[config.mk]
export PLATFORM = asap7
export DESIGN_NAME = kgp_risc_mc
export DESIGN_NICKNAME = d
export VERILOG_FILES = /design/src/rtl/kgp_pkg.sv /design/src/rtl/kgp_alu.sv /design/src/rtl/kgp_risc_mc.sv
export SDC_FILE = /design/constraint.sdc
export NUM_CORES = 2
export LEC_CHECK = 0
export ABC_CLOCK_PERIOD_IN_PS = 3620
export BUFFER_PORTS_ARGS = -buffer_cell BUFx2_ASAP7_75t_R
export CAP_MARGIN = 15
export CORE_ASPECT_RATIO = 0.9
export CORE_MARGIN = 1.2
export CORE_UTILIZATION = 45
export CORNER = BC
export CTS_BUF_LIST = BUFx8_ASAP7_75t_R
export CTS_CLUSTER_DIAMETER = 20
export DETAILED_ROUTE_END_ITERATION = 10
export GPL_ROUTABILITY_DRIVEN = 0
export PLACE_DENSITY = 0.67
export SETUP_SLACK_MARGIN = 10.0
export SYNTH_ARGS = -nofsm -noshare
export SYNTH_HDL_FRONTEND = slang
export SYNTH_SLANG_ARGS = --single-unit
[constraint.sdc]
# times in ps, capacitances in fF
create_clock -name clk -period 3620 [get_ports clk]
set_input_delay 362 -clock clk [delete_from_list [all_inputs] [get_ports clk]]
set_output_delay 362 -clock clk [all_outputs]
set_load 0.5 [all_outputs]
[src/rtl/kgp_pkg.sv]
// Shared encodings for the multi-cycle KGP RISC core: instruction fields,
// opcode/funccode constants, FSM states and ALU operations.
package kgp_pkg;

  localparam int OPC_LO = 26;
  localparam int RS_LO  = 21;
  localparam int RT_LO  = 16;
  localparam int RD_LO  = 11;
  localparam int FN_LO  = 0;
  localparam int IMM_LO = 0;

  localparam logic [5:0] OP_RTYPE = 6'd0;
  localparam logic [5:0] OP_ADDI  = 6'd1;
  localparam logic [5:0] OP_LW    = 6'd2;
  localparam logic [5:0] OP_SW    = 6'd3;

  localparam logic [5:0] FN_ADD = 6'd0;
  localparam logic [5:0] FN_SUB = 6'd1;
  localparam logic [5:0] FN_AND = 6'd2;
  localparam logic [5:0] FN_XOR = 6'd3;
  localparam logic [5:0] FN_SLL = 6'd4;
  localparam logic [5:0] FN_SRA = 6'd5;
  localparam logic [5:0] FN_MUL = 6'd6;

  typedef enum logic [2:0] {
    IDLE   = 3'd0,
    DECODE = 3'd1,
    EXEC   = 3'd2,
    MEM    = 3'd3,
    WB     = 3'd4
  } state_t;

  typedef enum logic [2:0] {
    ALU_ADD = 3'd0,
    ALU_SUB = 3'd1,
    ALU_AND = 3'd2,
    ALU_XOR = 3'd3,
    ALU_SLL = 3'd4,
    ALU_SRA = 3'd5
  } alu_op_t;

  function automatic logic is_legal(input logic [5:0] opc, input logic [5:0] fn,
                                    input logic mul_en);
    logic ok;
    ok = 1'b0;
    case (opc)
      OP_RTYPE: ok = (fn <= FN_SRA) || (mul_en && (fn == FN_MUL));
      OP_ADDI, OP_LW, OP_SW: ok = 1'b1;
      default: ok = 1'b0;
    endcase
    return ok;
  endfunction

endpackage

[src/rtl/kgp_alu.sv]
// Combinational ALU for the KGP RISC core: add/sub/and/xor and the two
// shifts, with the shift amount taken from the low log2(XLEN) bits of b.
module kgp_alu
  import kgp_pkg::*;
#(
  parameter int XLEN = 32
) (
  input  alu_op_t           op_i,
  input  logic [XLEN-1:0]   a_i,
  input  logic [XLEN-1:0]   b_i,
  output logic [XLEN-1:0]   y_o
);

  localparam int SW = $clog2(XLEN);

  logic [SW-1:0] shamt_s;
  assign shamt_s = b_i[SW-1:0];

  // operation select
  always_comb begin
    y_o = a_i + b_i;
    case (op_i)
      ALU_ADD: y_o = a_i + b_i;
      ALU_SUB: y_o = a_i - b_i;
      ALU_AND: y_o = a_i & b_i;
      ALU_XOR: y_o = a_i ^ b_i;
      ALU_SLL: y_o = a_i << shamt_s;
      ALU_SRA: y_o = $unsigned($signed(a_i) >>> shamt_s);
      default: y_o = a_i + b_i;
    endcase
  end

endmodule

[src/rtl/kgp_risc_mc.sv]
// Multi-cycle KGP RISC core (IDLE/DECODE/EXEC/MEM/WB) with register file and
// data memory. Define KGP_RISC_MUL_EN to add the iterative shift-add mul.
module kgp_risc_mc
  import kgp_pkg::*;
#(
  parameter int XLEN       = 32,
  parameter int NREG       = 32,
  parameter int DMEM_DEPTH = 64
) (
  input  logic              clk,
  input  logic              rst,
  input  logic              instr_valid,
  output logic              instr_ready,
  input  logic [31:0]       instruction,
  output logic [XLEN-1:0]   result,
  output logic              result_valid,
  output logic              illegal
);

  localparam int RW = $clog2(NREG);
  localparam int AW = $clog2(DMEM_DEPTH);
`ifdef KGP_RISC_MUL_EN
  localparam logic MUL_EN = 1'b1;
`else
  localparam logic MUL_EN = 1'b0;
`endif

  state_t          state_q, state_d;
  logic [31:0]     instr_q;
  logic [XLEN-1:0] regs_q [NREG];
  logic [XLEN-1:0] dmem [DMEM_DEPTH];
  logic [XLEN-1:0] a_q, b_q, result_q, result_d;
  logic            result_valid_q, illegal_q;

  logic [5:0]      opc_s, fn_s;
  logic [RW-1:0]   rs_idx_s, rt_idx_s, rd_idx_s, wb_idx_s;
  logic [XLEN-1:0] imm_ext_s, rs_val_s, rt_val_s, alu_b_s, alu_y_s;
  logic [XLEN-1:0] exec_val_s, mem_val_s;
  logic [AW-1:0]   mem_idx_s;
  logic            legal_s, is_lw_s, is_sw_s, writes_reg_s, reg_we_s;
  logic            is_mul_s, mul_last_s;
  alu_op_t         alu_op_s;
  logic            unused_s;

  assign opc_s     = instr_q[OPC_LO +: 6];
  assign fn_s      = instr_q[FN_LO +: 6];
  assign rs_idx_s  = instr_q[RS_LO +: RW];
  assign rt_idx_s  = instr_q[RT_LO +: RW];
  assign rd_idx_s  = instr_q[RD_LO +: RW];
  assign imm_ext_s = {{(XLEN-16){instr_q[IMM_LO+15]}}, instr_q[IMM_LO +: 16]};
  assign rs_val_s  = regs_q[rs_idx_s];
  assign rt_val_s  = regs_q[rt_idx_s];
  assign unused_s  = ^instr_q;

  assign legal_s      = is_legal(opc_s, fn_s, MUL_EN);
  assign is_lw_s      = (opc_s == OP_LW);
  assign is_sw_s      = (opc_s == OP_SW);
  assign writes_reg_s = legal_s && !is_sw_s;
  assign wb_idx_s     = (opc_s == OP_RTYPE) ? rd_idx_s : rt_idx_s;
  assign alu_b_s      = (opc_s == OP_RTYPE) ? b_q : imm_ext_s;
  // the address stays valid through MEM because a_q and the immediate do not change
  assign mem_idx_s    = alu_y_s[AW-1:0];
  assign mem_val_s    = is_lw_s ? dmem[mem_idx_s] : b_q;

  // funccode to ALU operation; I-type instructions always add
  always_comb begin
    alu_op_s = ALU_ADD;
    if (opc_s == OP_RTYPE) begin
      case (fn_s)
        FN_SUB:  alu_op_s = ALU_SUB;
        FN_AND:  alu_op_s = ALU_AND;
        FN_XOR:  alu_op_s = ALU_XOR;
        FN_SLL:  alu_op_s = ALU_SLL;
        FN_SRA:  alu_op_s = ALU_SRA;
        default: alu_op_s = ALU_ADD;
      endcase
    end else begin
      alu_op_s = ALU_ADD;
    end
  end

  kgp_alu #(.XLEN(XLEN)) u_alu (
    .op_i (alu_op_s),
    .a_i  (a_q),
    .b_i  (alu_b_s),
    .y_o  (alu_y_s)
  );

`ifdef KGP_RISC_MUL_EN
  localparam int CW = $clog2(XLEN);
  logic [XLEN-1:0] mul_acc_q, mul_mcand_q, mul_mplier_q;
  logic [CW-1:0]   mul_cnt_q;

  assign is_mul_s   = (opc_s == OP_RTYPE) && (fn_s == FN_MUL);
  assign mul_last_s = (mul_cnt_q == CW'(XLEN-1));
  assign exec_val_s = is_mul_s ? (mul_acc_q + (mul_mplier_q[0] ? mul_mcand_q : {XLEN{1'b0}}))
                               : alu_y_s;

  // shift-add multiplier: one multiplier bit per EXEC cycle, XLEN cycles total
  always_ff @(posedge clk or posedge rst) begin
    if (rst) begin
      mul_acc_q    <= '0;
      mul_mcand_q  <= '0;
      mul_mplier_q <= '0;
      mul_cnt_q    <= '0;
    end else if (state_q == DECODE) begin
      mul_acc_q    <= '0;
      mul_mcand_q  <= rs_val_s;
      mul_mplier_q <= rt_val_s;
      mul_cnt_q    <= '0;
    end else if ((state_q == EXEC) && is_mul_s) begin
      mul_acc_q    <= mul_acc_q + (mul_mplier_q[0] ? mul_mcand_q : {XLEN{1'b0}});
      mul_mcand_q  <= mul_mcand_q << 1;
      mul_mplier_q <= mul_mplier_q >> 1;
      mul_cnt_q    <= mul_cnt_q + CW'(1);
    end
  end
`else
  assign is_mul_s   = 1'b0;
  assign mul_last_s = 1'b1;
  assign exec_val_s = alu_y_s;
`endif

  // FSM state register
  always_ff @(posedge clk or posedge rst) begin
    if (rst) state_q <= IDLE;
    else     state_q <= state_d;
  end

  // FSM next state
  always_comb begin
    state_d = state_q;
    case (state_q)
      IDLE:    state_d = instr_valid ? DECODE : IDLE;
      DECODE:  state_d = legal_s ? EXEC : WB;
      EXEC: begin
        if (is_lw_s || is_sw_s)        state_d = MEM;
        else if (is_mul_s && !mul_last_s) state_d = EXEC;
        else                           state_d = WB;
      end
      MEM:     state_d = WB;
      WB:      state_d = IDLE;
      default: state_d = IDLE;
    endcase
  end

  // FSM outputs
  always_comb begin
    instr_ready = (state_q == IDLE);
    reg_we_s    = (state_q == WB) && writes_reg_s && (wb_idx_s != '0);
  end

  // value reported on entry to WB; illegal instructions report zero
  always_comb begin
    result_d = result_q;
    if (state_d == WB) begin
      case (state_q)
        DECODE:  result_d = '0;
        EXEC:    result_d = exec_val_s;
        MEM:     result_d = mem_val_s;
        default: result_d = result_q;
      endcase
    end else begin
      result_d = result_q;
    end
  end

  // instruction/operand latches and registered outputs
  always_ff @(posedge clk or posedge rst) begin
    if (rst) begin
      instr_q        <= '0;
      a_q            <= '0;
      b_q            <= '0;
      result_q       <= '0;
      result_valid_q <= 1'b0;
      illegal_q      <= 1'b0;
    end else begin
      if ((state_q == IDLE) && instr_valid) instr_q <= instruction;
      if (state_q == DECODE) begin
        a_q <= rs_val_s;
        b_q <= rt_val_s;
      end
      result_q       <= result_d;
      result_valid_q <= (state_d == WB);
      illegal_q      <= (state_d == WB) && (state_q == DECODE) && !legal_s;
    end
  end

  // register file: cleared on reset, written only as WB retires
  always_ff @(posedge clk or posedge rst) begin
    if (rst) begin
      for (int i = 0; i < NREG; i++) regs_q[i] <= '0;
    end else if (reg_we_s) begin
      regs_q[wb_idx_s] <= result_q;
    end
  end

  // data memory is deliberately left out of reset
  always_ff @(posedge clk) begin
    if ((state_q == MEM) && is_sw_s) dmem[mem_idx_s] <= b_q;
  end

  assign result       = result_q;
  assign result_valid = result_valid_q;
  assign illegal      = illegal_q;

endmodule

==> out/results.tsv <==
metric	value	unit
area growth from synthesis to layout	2.298	%
final net count	19970	
nature of the critical path endpoint	flop	
CP max stage delay	123	ps
FF+latch count, synth	3172	
design area	2634	um^2
critical path type	reg2reg	
clock sink total	3172	
die footprint	6092	um^2
P_leak	1754	nW
grt M4 use	0.04921	
CP arrival	1476	ps
IO Count	70	
CTS H-Tree Depth	5	
Storage cell area	1023	um^2
final setup vio count	0	
Die H	74.17	um
unrepaired setup endpoints after global routing	false	
Via density	9.513	
most used routing layer	M2	
CTS root buf	BUFx8	
post-DP HPWL	45.90	mm
Worst Setup Start Kind	flop	
Max clock buf depth	4	
placed cell areas	2540	um^2
CTS buffer count	368	
worst-path cell chain	INVx2 -> AO21x1 -> NAND2x1 -> AO21x1 -> AO21x1 -> AO21x1 -> OA21x2 -> BUFx6f -> BUFx16f -> BUFx6f -> BUFx6f -> BUFx6f -> BUFx6f -> BUFx3 -> NAND2x1 -> OA211x2 -> OR3x1 -> AO33x2 -> OR2x2 -> OR5x1 -> OA211x2	
post-CTS resize count	0	
Worst Tran Pin Value	432.5	ps
PortBufs	69	
M2 usage in global routing	0.3483	
status	finished with violations	
final setup TNS	0	ps
vias in the first global route	163700	
worst vdd ir	3313	uV
Initial Utilization	0.4519	
# diodes	0	
failing checks	slew limit	
Fmax	0.7302	GHz
cell with the most instances on the worst path	BUFx6f	
cell taking the most area after synthesis	DFFHQNx1	
Avg WL per Cell	3.806	um
Hold Path Class	reg2reg	
top cells by area, synth	DFFHQNx1, DFFASRHQNx1, OA21x2, NAND2x1, OA211x2	
Starting DRT DRC Count	5490	
vias	201100	
final worst-path cycle share	0.3783	
largest net degree at the start of global routing	149	
fin crit period	1369	ps
M3 Use GR	0.3058	
PwrDens	2323	nW/um^2
grt ovf	0	
share of cells above drive strength 1	0.3538	
first-pass GRT wire length	111.0	mm
Syn Area/Cell	0.1281	um^2
Ys Warns	1	
Crit path required time	3726	ps
Synth top area share	0.2319	
Initial DRT Pass Iterations	6	
clk slew on worst S/H paths	13	ps
WP buf/inv	8	
total wire length	80.49	mm
cell family with most CP delay	buffers and inverters	
Die Wd	82.14	um
FILL cells	28150	
Worst Skew	17.67	ps
relative slew slack	-0.3514	
max_cap viols	0	
Hold Buf Count CTS	0	
Synth cell types	52	
fin util	0.4623	
total track usage	0.1500	
Slew Limit Fails	279	
Post-synth top flop	DFFHQNx1	
worst hold slack	44.80	ps
area of the multi-input gates	1344	um^2
crit path max fanout	113	
Post-CTS Setup Bufs	0	
Final Hold Fails	0	
cells after synthesis	20100	
Core Rows	265	
core box area	5699	um^2
CTS tree	built	
Clk Latency, worst-skew pair	119	ps
CP max stage cell	DFFASRHQNx1	
sequential share of the synthesized area	0.3974	
synthesized cell area	2575	um^2
Routed Antenna Nets	0	
DRC errors left	0	
Post-synth ARST share	0.3544	
[Yosys cell counts, types with 57 or more instances]
master	instances
DFFHQNx1	2048
NOR2x1	150
OR2x2	79
XNOR2x2	58
BUFx3	150
OA21x2	3316
NAND2x1	3658
OR3x1	824
INVx1	1294
AO33x2	62
AND3x1	236
AND2x2	510
OAI22x1	143
AOI21x1	141
DFFASRHQNx1	1124
OA211x2	1876
OR4x1	80
AO21x1	1924
AND4x1	57
BUFx2	1901
[final cells by class]
cell class,count,area share
clock inverter,179,0.003852
sequential,3172,0.3884
tap,930,0.01029
timing repair buffer,422,0.01567
multi-input combinational,13550,0.5100
tie,1124,0.01866
clock buffer,472,0.03135
inverter,1295,0.02173
[report_power, final]
part	internal (mW)	switching [mW]	total [mW]	leakage [nW]
combinational	1.59	2.17	3.76	1280
clock	0.600	0.506	1.11	76.6
sequential	1.18	0.0684	1.25	393
total	3.38	2.74	6.12	1750
[kinds of logic (layout without fill, tap and decap cells)]
family | after synthesis | after routing | synth area share
AO/OA/AOI/OAI | 7770 | 7770 | 0.3186
XOR/XNOR | 80 | 80 | 0.004982
adder cells (fa/ha/maj) | 16 | 16 | 0.0008719
flip-flops | 3172 | 3172 | 0.3974
other | 1 | 1124 | 0.00001699
AND/OR/NAND/NOR | 5685 | 5685 | 0.1955
buffers and inverters | 3380 | 2368 | 0.08265
[cells in the final DEF, fill, tap and decap left out, drive strengths merged, types with 18 or more instances in the layout]
cell and n:
AND2 511, AND3 237, AND4 57, AND5 19, AO21 1924, AO211 25, AO22 18, AO221 41
AO33 62, AOI21 141, AOI211 45, BUF 894, DFFASRHQN 1124, DFFHQN 2048, INV 1471, NAND2 3689
NOR2 150, OA21 3316, OA211 1876, OA22 21, OA33 41, OAI21 54, OAI22 143, OR2 79
OR3 824, OR4 80, OR5 24, TIEHI 1124, XNOR2 58, XOR2 22
[sequential cells by signal, indices dropped and copies added, names as in the netlist]
register      flops
result           32
result_valid      1
instr_q          32
dmem           2048
regs_q          992
illegal           1
b_q              32
state_q           2
a_q              32
[worst min-delay path: cells and delay by family, from the launching register on]
kind,cells,cell delay [ps]
DFF,1,38
AOI/OAI and AO/OA,1,11
and+or+nand+nor,1,7
[per-stage QoR]
stage / cells / total power, mW / setup slack [ps]
after detailed placement: 20490 / 4.915 / 2395
after global placement: 20490 / 4.917 / 2410
final: 21150 / 6.119 / 2251
after global routing: 21150 / 6.211 / 2272
after floorplan: 21230 / 4.329 / 1081
after CTS: 21140 / 5.988 / 2392
[final timing paths]
check                             start      endpoint  slack, ps  cells after the start
hold / removal             dmem[18][15]  dmem[18][15]         45                      2
setup / recovery             instr_q[0]     result[1]       2251                     21
min in group asynchronous           rst     result[3]        243                      2
setup reg to reg             instr_q[0]     result[1]       2251                     21
max in group asynchronous           rst   regs_q[406]       2966                      7
hold reg to reg            dmem[18][15]  dmem[18][15]         45                      2
[per-layer routing]
layer	vias to the layer above	wire length, um
M7	-	21
M6	13	75
M5	60	2385
M4	1515	12580
M3	17810	38590
M2	114100	26840
M1	67650	-
Note: power is estimated with default switching activity, not from simulation.
